[src/rtl/morse_capture.sv]
// Morse key capture: synchronises and debounces a raw key, classifies each
// press as a dot or a dash by its length, and packs up to four symbols into
// an 8-bit letter code that is published after a long enough release.
module morse_capture #(
  parameter int CNT_W        = 24,
  parameter int DEBOUNCE_CYC = 500000,
  parameter int DOT_MAX      = 10000000,
  parameter int LETTER_GAP   = 30000000
) (
  input  logic       clk,
  input  logic       rst,
  input  logic       key_in,
  output logic [7:0] morse_array,
  output logic       char_valid,
  output logic       overflow
);

  // The gap counter must be able to hold LETTER_GAP even when CNT_W is too
  // narrow for it (the default LETTER_GAP needs 25 bits).
  localparam int LG_W  = $clog2(LETTER_GAP + 1);
  localparam int GAP_W = (CNT_W > LG_W) ? CNT_W : LG_W;
  localparam int DB_W  = $clog2(DEBOUNCE_CYC + 1);

  localparam logic [CNT_W-1:0] DOT_TH = CNT_W'(DOT_MAX);
  localparam logic [GAP_W-1:0] GAP_TH = GAP_W'(LETTER_GAP);
  localparam logic [DB_W-1:0]  DB_TH  = DB_W'(DEBOUNCE_CYC - 1);

  typedef enum logic [1:0] {
    IDLE  = 2'd0,
    PRESS = 2'd1,
    GAP   = 2'd2
  } state_t;

  state_t state, state_next;

  logic             key_meta, key_sync, key_db;
  logic [DB_W-1:0]  db_cnt;
  logic [CNT_W-1:0] press_cnt;
  logic [GAP_W-1:0] gap_cnt;
  logic [5:0]       shreg_hi;
  logic [7:0]       shreg;
  logic [2:0]       sym_cnt;
  logic             ovf_pend;
  logic [1:0]       sym;

  logic start_press, end_press, gap_done;

  assign shreg_hi = shreg[5:0];
  assign sym      = (press_cnt < DOT_TH) ? 2'b01 : 2'b10;

  // Two-flop synchroniser followed by a consecutive-cycle debounce filter.
  // NOTE: state registers use non-blocking assignments so every flop samples
  // the pre-edge values of the others, exactly like the hardware.
  always_ff @(posedge clk) begin
    if (rst) begin
      key_meta <= 1'b0;
      key_sync <= 1'b0;
      key_db   <= 1'b0;
      db_cnt   <= '0;
    end else begin
      key_meta <= key_in;
      key_sync <= key_meta;
      if (key_sync != key_db) begin
        if (db_cnt == DB_TH) begin
          key_db <= key_sync;
          db_cnt <= '0;
        end else begin
          db_cnt <= db_cnt + 1'b1;
        end
      end else begin
        db_cnt <= '0;
      end
    end
  end

  // FSM state register.
  always_ff @(posedge clk) begin
    if (rst) state <= IDLE;
    else     state <= state_next;
  end

  // Next-state logic and datapath strobes.
  // NOTE: every output of this block gets a default first so no path leaves
  // it unassigned, which would otherwise infer a latch.
  always_comb begin
    state_next  = state;
    start_press = 1'b0;
    end_press   = 1'b0;
    gap_done    = 1'b0;
    unique case (state)
      IDLE: begin
        if (key_db) begin
          start_press = 1'b1;
          state_next  = PRESS;
        end
      end
      PRESS: begin
        if (!key_db) begin
          end_press  = 1'b1;
          state_next = GAP;
        end
      end
      GAP: begin
        // A completed gap wins even if the key has just gone down again.
        if (gap_cnt == GAP_TH) begin
          gap_done   = 1'b1;
          state_next = IDLE;
        end else if (key_db) begin
          start_press = 1'b1;
          state_next  = PRESS;
        end
      end
      default: state_next = IDLE;
    endcase
  end

  // Press/gap counters, symbol shift register and letter publication.
  always_ff @(posedge clk) begin
    if (rst) begin
      press_cnt   <= '0;
      gap_cnt     <= '0;
      shreg       <= '0;
      sym_cnt     <= '0;
      ovf_pend    <= 1'b0;
      morse_array <= '0;
      char_valid  <= 1'b0;
      overflow    <= 1'b0;
    end else begin
      char_valid <= 1'b0;
      overflow   <= 1'b0;

      if (start_press) begin
        press_cnt <= CNT_W'(1);
      end else if (state == PRESS && key_db && press_cnt != '1) begin
        press_cnt <= press_cnt + 1'b1;
      end

      if (end_press) begin
        gap_cnt <= GAP_W'(1);
        if (sym_cnt == 3'd4) begin
          ovf_pend <= 1'b1;
        end else begin
          shreg   <= {shreg_hi, sym};
          sym_cnt <= sym_cnt + 1'b1;
        end
      end else if (state == GAP && !gap_done && !key_db) begin
        gap_cnt <= gap_cnt + 1'b1;
      end

      if (gap_done) begin
        if (ovf_pend) begin
          overflow <= 1'b1;
        end else begin
          morse_array <= shreg;
          char_valid  <= 1'b1;
        end
        shreg    <= '0;
        sym_cnt  <= '0;
        ovf_pend <= 1'b0;
      end
    end
  end

endmodule

[config.mk]
export PLATFORM = ihp-sg13g2
export DESIGN_NAME = morse_capture
export DESIGN_NICKNAME = d
export VERILOG_FILES = /design/src/rtl/morse_capture.sv
export SDC_FILE = /design/constraint.sdc
export NUM_CORES = 1
export LEC_CHECK = 0
export BUFFER_PORTS_ARGS = -buffer_cell sg13g2_buf_2
export CORE_ASPECT_RATIO = 1.1
export CORE_MARGIN = 20
export CORE_UTILIZATION = 40
export CTS_CLUSTER_DIAMETER = 120
export CTS_CLUSTER_SIZE = 8
export DETAILED_ROUTE_END_ITERATION = 7
export PLACE_DENSITY = 0.58
export SETUP_SLACK_MARGIN = 0.2
export SLEW_MARGIN = 10
export SYNTH_ARGS = -nofsm -noshare
export SYNTH_HDL_FRONTEND = slang
export SYNTH_SLANG_ARGS = --single-unit
[constraint.sdc]
create_clock -name clk -period 2.4 [get_ports clk]
set_clock_uncertainty 0.2 [all_clocks]
set_input_delay 0 -clock clk [delete_from_list [all_inputs] [get_ports clk]]
set_output_delay 0 -clock clk [all_outputs]
set_load 0.02 [all_outputs]
==> results of run 1 <==
==> cells by family after synthesis <==
family                 Yosys count
XOR/XNOR                        39
multiplexers                     8
buffers and inverters           70
other                            1
flip-flops                      95
AO/OA/AOI/OAI                   79
AND/OR/NAND/NOR                260
==> worst register-to-register path, stage by stage, from the launching register on <==
cell	delay, ps
dfrbpq_1	220
nand4_1	260
nor2_1	220
and4_1	210
nand2b_1	170
buf_1	170
buf_1	150
nor2_1	60
==> report_power, final <==
part / switching [mW] / internal [mW]
registers: 0.000732 / 2.15
logic: 0.0333 / 0.00883
clock network: 0.460 / 0.997
==> registers in the layout, summed over array words and instances (netlist names) <==
signal	cells
morse_array	8
overflow	1
char_valid	1
key_sync	1
key_meta	1
sym_cnt	3
shreg	8
key_db	1
press_cnt	24
state	2
gap_cnt	25
db_cnt	19
ovf_pend	1
==> what timing repair did <==
item | in CTS | in global routing
hold buffers | 3 | 0
setup buffers | 0 | 0
hold endpoints to repair | 24 | 0
==> synth_stat cells <==
cell type / n
a21o_1: 2
a21oi_1: 42
a21oi_2: 2
a221oi_1: 1
and2_1: 13
and3_1: 11
and4_1: 13
buf_1: 16
buf_2: 16
buf_4: 6
buf_8: 1
dfrbpq_1: 95
inv_1: 31
mux2_1: 8
nand2_1: 32
nand2_2: 1
nand2b_1: 7
nand3_1: 24
nand3b_1: 3
nand4_1: 20
nor2_1: 66
nor2b_1: 9
nor3_1: 26
nor4_1: 18
nor4_2: 3
o21ai_1: 32
or2_1: 4
or3_1: 9
or4_1: 1
tiehi: 1
xnor2_1: 26
xor2_1: 13
==> layout make-up <==
cell class / count / area, sq um / share of cell area
clock buffer: 17 / 749.3 / 0.07142
timing repair buffer: 38 / 324.8 / 0.03095
sequential: 95 / 4654 / 0.4435
tie: 95 / 689.5 / 0.06571
multi-input combinational: 386 / 3901 / 0.3718
inverter: 31 / 168.7 / 0.01608
clock inverter: 1 / 5.443 / 0.0005188
==> through the flow <==
stage                     std cells  instance area [sq um]
after floorplan                 646                   9785
after global placement          642                   9689
after detailed placement        642                   9689
after CTS                       663                  10490
after global routing            663                  10490
final                           663                  10490
==> layer usage <==
layer	global-route usage	vias up
Metal5	0	-
Metal4	0.0008709	0
Metal3	0.07757	47
Metal2	0.1408	1641
Metal1	-	2090
==> worst max path at each step <==
stage,from,endpoint
after floorplan,press_cnt[7],press_cnt[23]
after global placement,db_cnt[0],db_cnt[2]
after detailed placement,db_cnt[0],db_cnt[1]
after CTS,db_cnt[0],db_cnt[1]
after global routing,db_cnt[0],db_cnt[0]
final,db_cnt[0],db_cnt[1]
==> flow_metrics.py, run 1 <==
metrics = {
    "sta": {
        "setup_tns_ps": 0,
        "hold-worst-slack_ps": 61.06,
        "post-route-period-util": 0.7430,
        "fmax_mhz": 560.8,
        "final-max-slew-violation-count": 0,
        "rsz0062_at_grt": "no",
        "tightest_slew_ps": 416.8,
        "setup_viol": 0,
        "postLayoutSetupSlackWorst_ps": 616.9,
        "drv_fanout": 1,
        "fin_crit_ps": 1783,
        "relSlewSlack": 0.8338,
        "finalHoldViolCount": 0,
    },
    "routing": {
        "vias": 3778,
        "top_layer": "Metal4",
        "firstDrtPassIters": 4,
        "finalWirelength_um": 13390,
        "ant_nets": 0,
        "drt-vias-per-instance": 5.698,
        "first_iter_violations": 211,
        "wl_metal4_um": 203,
        "wl_per_cell_um": 20.20,
        "wl_metal3_um": 5380,
        "drt-metal2-wl_um": 7809,
        "drc": 0,
    },
    "floorplan": {
        "ioPinCount": 13,
        "coreArea_sq_mm": 0.02224,
        "die-area_sq_mm": 0.03644,
        "start_util": 0.4093,
        "fp.dieH_um": 198.2,
        "dieWidth_um": 183.8,
        "taps": 0,
        "row_count": 41,
    },
    "synthesis": {
        "yosysTopAreaCell": "dfrbpq_1",
        "yosys_warnings": 1,
        "synth_xor_area_frac": 0.06219,
        "synthCells": 552,
        "synth_compound_area_frac": 0.08132,
        "synth_area_leaders": "dfrbpq_1 51%, nor2_1 5.3%, a21oi_1 4.2%, xnor2_1 4.1%, o21ai_1 3.2%",
        "synth_seq_cells": 95,
        "synth_comb_area_leader": "simple AND/OR/NAND/NOR gates",
        "muxShareOfSynthArea": 0.01595,
        "synth_top_area_share": 0.5113,
        "avgSynthCellArea_sq_um": 16.49,
        "ys_seq_area_frac": 0.5113,
        "netlist_area_sq_mm": 0.009103,
        "synth.distinct_cells": 32,
        "synthSimpleGateAreaFrac": 0.2691,
    },
    "global_route": {
        "overflow": 0,
        "grt_pass1_wl_um": 22810,
        "grt_use_total": 0.05291,
        "antenna_found_initial": 0,
        "grt_pass1_vias": 3931,
        "grt_max_degree": 17,
    },
    "worst_setup_path": {
        "critPathTopFamily": "simple AND/OR/NAND/NOR gates",
        "critPathLaunchType": "flop",
        "ff2ff_setup_slack_ps": 620,
        "cpPeakStageDelay_ps": 260,
        "r2r_end": "db_cnt[1]",
        "crit_buf_inv": 2,
        "cp_cell_sequence": "nand4_1, nor2_1, and4_1, nand2b_1, buf_1, buf_1, nor2_1",
        "worstRegToRegCells": 7,
        "r2r_start": "db_cnt[0]",
        "critPathKind": "reg -> reg",
        "cp_slowest_cell": "nand4_1",
        "endpoint_kind": "flop",
        "critPathRequiredTime_ps": 2370,
        "path_depth": 7,
        "crit_fanout": 8,
        "arrival_ps": 1760,
    },
    "placement": {
        "gp_congestion": 0.4562,
        "hpwl_um": 10080,
        "place_ws_ps": 602.5,
        "port_buffers": 12,
    },
    "layout": {
        "drive_gt1_frac": 0.05279,
        "final_util": 0.4717,
        "num_antenna_cells": 0,
        "nets": 667,
        "synthToLayoutAreaGrowth_pct": 15.27,
        "fillers": 1316,
        "final_cell_mix": "95 x dfrbpq_1, 95 x tiehi, 66 x nor2_1",
    },
    "clock_tree": {
        "cts_tree": "done",
        "clock-root-buffer": "buf_8",
        "cts_resized": 0,
        "ctsHtreeMaxLevel": 4,
        "clk_pin_slew_worst_paths_ps": 30,
        "clock_latency_ps": 290,
        "cts_sinks": 95,
        "clock_path_buffers": 2,
        "cts_buffers": 17,
    },
    "job": {
        "maxCapViolCount": 0,
    },
    "min_path": {
        "min_from": "key_meta",
        "hold_path_depth": 1,
        "min_to": "key_sync",
        "hp-class": "reg -> reg",
    },
    "run_status": {
        "status": "finished with violations",
        "failed_checks": "fanout limit",
    },
    "pwr": {
        "total_leakage_power_nw": 775.2,
        "ir_drop_mv": 4.865,
        "p_per_area_mw_per_mm2": 347.5,
        "power.total_mw": 3.646,
    },
}
No activity file was read; power rests on OpenSTA's default activity.
==> inputs of run 2 (changes only) <==
Clock period 2.4 ns to 1.8 ns, I/O delays scaled along.
==> run 2 against run 1 <==
  * The run still ends with fanout limit unresolved
  * Count of clock-buffer cells in the layout did not move
  * Critical path depth did not move
  * Die area did not move
  * Cell count rose by 3.9%
  * Routed wire length rose by 2.4%
  * Worst hold slack got worse by 17 ps
  * Highest routed layer unchanged
==> flow_metrics.py, run 2 (synthesis results as in run 1) <==
metrics = {
    "layout": {
        "reg_top3": "gap_cnt: 25 flops, press_cnt: 24 flops, db_cnt: 19 flops",
        "nets": 693,
        "drive_gt1_frac": 0.07257,
        "num_antenna_cells": 0,
        "fillers": 1316,
        "regMostFlops": "gap_cnt",
        "largest_register_ff_count": 25,
        "final_area_sq_mm": 0.01076,
        "final_cell_mix": "95 x dfrbpq_1, 95 x tiehi, 66 x nor2_1",
        "synthToLayoutAreaGrowth_pct": 18.16,
    },
    "global_route": {
        "overflow": 0,
        "antenna_found_initial": 0,
        "grt_use_total": 0.05324,
        "grt_pass1_wl_um": 22700,
        "grt_max_degree": 17,
        "grt_pass1_vias": 3922,
    },
    "sta": {
        "rsz0062_at_grt": "no",
        "fin_crit_ps": 1535,
        "post-route-period-util": 0.8528,
        "tightest_slew_ps": 334.3,
        "postLayoutSetupSlackWorst_ps": 264.9,
        "drv_fanout": 1,
        "setup_viol": 0,
        "finalHoldViolCount": 0,
        "fmax_mhz": 651.4,
        "setup_tns_ps": 0,
        "relSlewSlack": 0.8667,
        "final-max-slew-violation-count": 0,
    },
    "worst_setup_path": {
        "cp_slowest_cell": "dfrbpq_1",
        "critPathRequiredTime_ps": 1770,
        "worstRegToRegCells": 7,
        "r2r_end": "gap_cnt[18]",
        "endpoint": "gap_cnt[18]",
        "cpPeakStageDelay_ps": 200,
        "arrival_ps": 1510,
        "critPathKind": "reg -> reg",
        "cpMostUsedCell": "buf_1",
        "critPathTopFamily": "simple AND/OR/NAND/NOR gates",
        "critPathLaunchType": "flop",
        "startpoint": "gap_cnt[13]",
        "path_depth": 7,
        "r2r_start": "gap_cnt[13]",
        "crit_fanout": 7,
        "endpoint_kind": "flop",
        "crit_buf_inv": 2,
        "cp_cell_sequence": "buf_1, and4_1, and3_1, nand4_1, buf_1, or3_1, a21oi_1",
        "ff2ff_setup_slack_ps": 260,
    },
    "routing": {
        "drc": 0,
        "ant_nets": 0,
        "drt-vias-per-instance": 5.765,
        "wl_metal3_um": 5579,
        "firstDrtPassIters": 4,
        "wl_per_cell_um": 19.90,
        "wl_metal4_um": 372,
        "finalWirelength_um": 13710,
        "drt-metal2-wl_um": 7760,
        "first_iter_violations": 201,
        "top_layer": "Metal4",
        "vias": 3972,
    },
    "placement": {
        "place_ws_ps": 170.8,
        "placed_cell_area_sq_mm": 0.009843,
        "port_buffers": 12,
        "hpwl_um": 10300,
        "gp_congestion": 0.4559,
    },
    "clock_tree": {
        "cts_sinks": 95,
        "clk_pin_slew_worst_paths_ps": 30,
        "ctsHtreeMaxLevel": 4,
        "clock_latency_ps": 300,
        "cts_tree": "done",
        "clock_path_buffers": 2,
        "cts_buffers": 17,
        "clock-root-buffer": "buf_8",
    },
    "floorplan": {
        "ioPinCount": 13,
        "coreArea_sq_mm": 0.02224,
        "dieWidth_um": 183.8,
        "start_util": 0.4093,
        "die-area_sq_mm": 0.03644,
        "row_count": 41,
        "fp.dieH_um": 198.2,
        "taps": 0,
    },
    "run_status": {
        "failed_checks": "fanout limit",
        "status": "finished with violations",
    },
    "pwr": {
        "total_leakage_power_nw": 760.6,
        "p_per_area_mw_per_mm2": 452.8,
        "ir_drop_mv": 7.158,
    },
    "min_path": {
        "hold_path_depth": 3,
        "hp-class": "in -> reg",
    },
    "job": {
        "maxCapViolCount": 0,
    },
}
run 2: cell count changes in the layout (fill, tap and decap cells not counted), sizes merged:
cell         change
buf             +27
dlygate4sd3      -1
run 2: worst reg2reg max path: cells and delay by family (launching register included):
family | cells | stage delay, ps
AO/OA/AOI/OAI | 1 | 70
buffers and inverters | 2 | 300
flip-flops | 1 | 200
AND/OR/NAND/NOR | 4 | 630
run 2: power breakdown:
| part | total, mW | internal [mW] | switching (mW) |
|---|---|---|---|
| combinational | 0.0606 | 0.0143 | 0.0462 |
| clock | 1.95 | 1.33 | 0.618 |
| sequential | 2.86 | 2.86 | 0.000883 |
| total | 4.87 | 4.20 | 0.665 |
run 2: repair_timing:
action	4_1_cts	5_1_grt
gates resized for setup	1	3
pin swaps	1	8
endpoints found under the hold margin	31	0
setup buffers	1	9
hold buffers	2	0
endpoints found under the setup margin	3	63
run 2: layout make-up:
cell class / count / area [sq um] / share of cell area
Sequential cell: 95 / 4654 / 0.4327
Multi-Input combinational cell: 386 / 3921 / 0.3645
Tie cell: 95 / 689.5 / 0.06410
Clock buffer: 17 / 749.3 / 0.06967
Inverter: 31 / 168.7 / 0.01569
Timing Repair Buffer: 64 / 567.9 / 0.05280
Clock inverter: 1 / 5.443 / 0.0005061
run 2: how the worst min path moves through the flow:
stage / from / endpoint / slack, ps
finish: rst / key_db / 40
global route: rst / key_db / 50
CTS: rst / key_db / 50
detailed placement: rst / key_db / -40
global placement: rst / key_db / -50
floorplan: key_in / key_meta / -110
run 2: metal layers:
metal | global-route usage | vias up
Metal1 | - | 2149
Metal2 | 0.1413 | 1759
Metal3 | 0.07900 | 64
Metal4 | 0 | 0
Metal5 | 0 | -
run 2: metrics by stage:
stage | hold slack (ps) | total power [mW] | util | cells
after floorplan | -109.9 | 2.928 | - | 646
after CTS | 49.38 | 4.923 | 0.4789 | 680
after global placement | -46.32 | 2.941 | 0.4425 | 659
after global routing | 53.72 | 5.008 | 0.4836 | 689
final | 43.82 | 4.871 | 0.4836 | 689
after detailed placement | -35.32 | 2.942 | 0.4425 | 659
==> inputs of run 3 (changes only) <==
Settings changed: CORE_UTILIZATION 40 to 45, PLACE_DENSITY 0.58 to 0.64.
==> run 3 against run 2 <==
  * The flow still finishes with violations (fanout limit)
  * Power decreased by 0.11%
  * Cell area decreased by 0.32%
  * Cell count decreased by 0.87%
  * Non-clock buffer count decreased by 6
  * Via count decreased by 2.5%
  * Routed wire length decreased by 0.36%
  * Largest power group unchanged
  * Combinational power decreased by 4.0%
  * Die area decreased by 8.8%
==> flow_metrics.py, run 3 (synthesis results as in run 1) <==
metrics = {
    "floorplan": {
        "fp.dieH_um": 189.2,
        "coreArea_sq_mm": 0.01944,
        "dieWidth_um": 175.6,
        "ioPinCount": 13,
        "taps": 0,
        "start_util": 0.4682,
        "die-area_sq_mm": 0.03322,
        "row_count": 38,
    },
    "routing": {
        "ant_nets": 0,
        "drc": 0,
        "first_iter_violations": 226,
        "wl_per_cell_um": 20.00,
        "drt-vias-per-instance": 5.672,
        "firstDrtPassIters": 4,
        "vias": 3874,
        "finalWirelength_um": 13660,
        "drt-metal2-wl_um": 8210,
        "wl_metal3_um": 5286,
        "wl_metal4_um": 165,
    },
    "sta": {
        "finalHoldViolCount": 0,
        "relSlewSlack": 0.8705,
        "fin_crit_ps": 1520,
        "rsz0062_at_grt": "yes",
        "fmax_mhz": 658.0,
        "setup_tns_ps": 0,
        "post-route-period-util": 0.8443,
        "drv_fanout": 1,
        "postLayoutSetupSlackWorst_ps": 280.2,
        "tightest_slew_ps": 324.8,
        "final-max-slew-violation-count": 0,
        "setup_viol": 0,
    },
    "worst_setup_path": {
        "crit_fanout": 8,
        "critPathLaunchType": "flop",
        "cp_cell_sequence": "buf_1, nor4_2, nand4_1, buf_2, or3_1, a21oi_1",
        "critPathRequiredTime_ps": 1760,
        "cpPeakStageDelay_ps": 220,
        "arrival_ps": 1480,
        "cp_slowest_cell": "nor4_2",
        "critPathKind": "reg -> reg",
        "ff2ff_setup_slack_ps": 280,
        "worstRegToRegCells": 6,
        "r2r_start": "key_db",
        "r2r_end": "gap_cnt[20]",
        "endpoint_kind": "flop",
    },
    "min_path": {
        "min_from": "rst",
        "hp-class": "in -> reg",
        "min_to": "key_db",
        "hold_path_depth": 3,
    },
    "clock_tree": {
        "cts_sinks": 95,
        "clock-root-buffer": "buf_8",
        "clock_path_buffers": 2,
        "cts_tree": "done",
        "clock_latency_ps": 290,
        "cts_buffers": 17,
        "clk_pin_slew_worst_paths_ps": 30,
        "ctsHtreeMaxLevel": 4,
    },
    "layout": {
        "num_antenna_cells": 0,
        "largest_register_ff_count": 25,
        "regMostFlops": "gap_cnt",
        "synthToLayoutAreaGrowth_pct": 17.78,
        "final_cell_mix": "95 x tiehi, 94 x dfrbpq_1, 65 x nor2_1",
        "final_common_cell": "tiehi",
        "nets": 687,
        "reg_top3": "gap_cnt: 25 flops, press_cnt: 24 flops, db_cnt: 19 flops",
        "drive_gt1_frac": 0.08638,
    },
    "placement": {
        "port_buffers": 12,
        "gp_congestion": 0.4531,
        "hpwl_um": 10240,
        "place_ws_ps": 122.1,
    },
    "pwr": {
        "seqPwrFrac": 0.588,
        "p_int_mw": 4.203,
        "p_sw_mw": 0.6614,
        "total_leakage_power_nw": 592.8,
        "p_per_area_mw_per_mm2": 453.8,
        "power.total_mw": 4.865,
        "ir_drop_mv": 4.952,
        "clkPwrFrac": 0.400,
        "comb_power_share": 0.012,
        "swShare": 0.1359,
    },
    "run_status": {
        "status": "finished with violations",
        "failed_checks": "fanout limit",
    },
    "global_route": {
        "grt_use_total": 0.05725,
        "antenna_found_initial": 0,
        "grt_max_degree": 17,
        "grt_pass1_wl_um": 22600,
        "overflow": 0,
        "grt_pass1_vias": 3891,
    },
    "job": {
        "maxCapViolCount": 0,
    },
}
[run 3: cell count changes in the layout (fill, tap and decap cells not counted), moves of 3 or more]
cell    before  now
buf_4        5    1
nor4_1      18   15
buf_1       38   31
buf_2       18   24
nor4_2       3    6
[run 3: per-layer routing]
layer,track usage,up-vias,share of wire
Metal5,0,-,0
Metal4,0,0,0.012
Metal3,0.08312,48,0.39
Metal2,0.1542,1682,0.60
Metal1,-,2144,-
[run 3: area by class of cell]
type	instances	area (sq um)
clock inverter	1	5.443
inverter	31	168.7
tie	95	689.5
fill	1069	8722
multi-input combinational	386	3963
sequential	95	4656
timing repair buffer	58	489.9
clock buffer	17	749.3
[run 3: worst max path at each step]
| stage | startpoint | to | cells past startpoint |
|---|---|---|---|
| 6_report | key_db | gap_cnt[20] | 6 |
| 5_1_grt | gap_cnt[3] | gap_cnt[24] | 7 |
| 4_1_cts | state[1] | gap_cnt[20] | 6 |
| 3_5_place_dp | db_cnt[0] | db_cnt[17] | 6 |
| 3_3_place_gp | state[1] | gap_cnt[23] | 5 |
| 2_1_floorplan | press_cnt[7] | press_cnt[23] | 6 |
[run 3: through the flow]
step	cell area, sq um	std cells	utilization	hold WS (ps)
after detailed placement	9774	653	0.5027	-34.16
after global routing	10720	683	0.5514	56.79
after floorplan	9785	646	-	-109.9
final	10720	683	0.5514	40.60
after CTS	10590	677	0.5448	44.70
after global placement	9774	653	0.5027	-25.87
[run 3: what timing repair did]
item / in CTS / in global routing
hold buffers: 2 / 0
gates resized for setup: 0 / 16
endpoints found under the hold margin: 10 / 0
endpoints found under the setup margin: 18 / 58
setup buffers: 4 / 6
pin swaps: 1 / 9
[run 3: power by group through the flow]
| stage | clock (mW) | combinational (mW) | sequential, mW |
|---|---|---|---|
| 2_1_floorplan | 0 | 0.0413 | 2.89 |
| 3_3_place_gp | 0 | 0.0508 | 2.89 |
| 3_5_place_dp | 0 | 0.0511 | 2.89 |
| 4_1_cts | 1.99 | 0.0540 | 2.86 |
| 5_1_grt | 2.07 | 0.0676 | 2.86 |
| 6_report | 1.95 | 0.0582 | 2.86 |
[run 3: critical path, delay by kind of cell (launching register included)]
family | cells | cell delay, ps
AOI/OAI and AO/OA | 1 | 90
DFF | 1 | 210
and+or+nand+nor | 3 | 560
buffers and inverters | 2 | 330
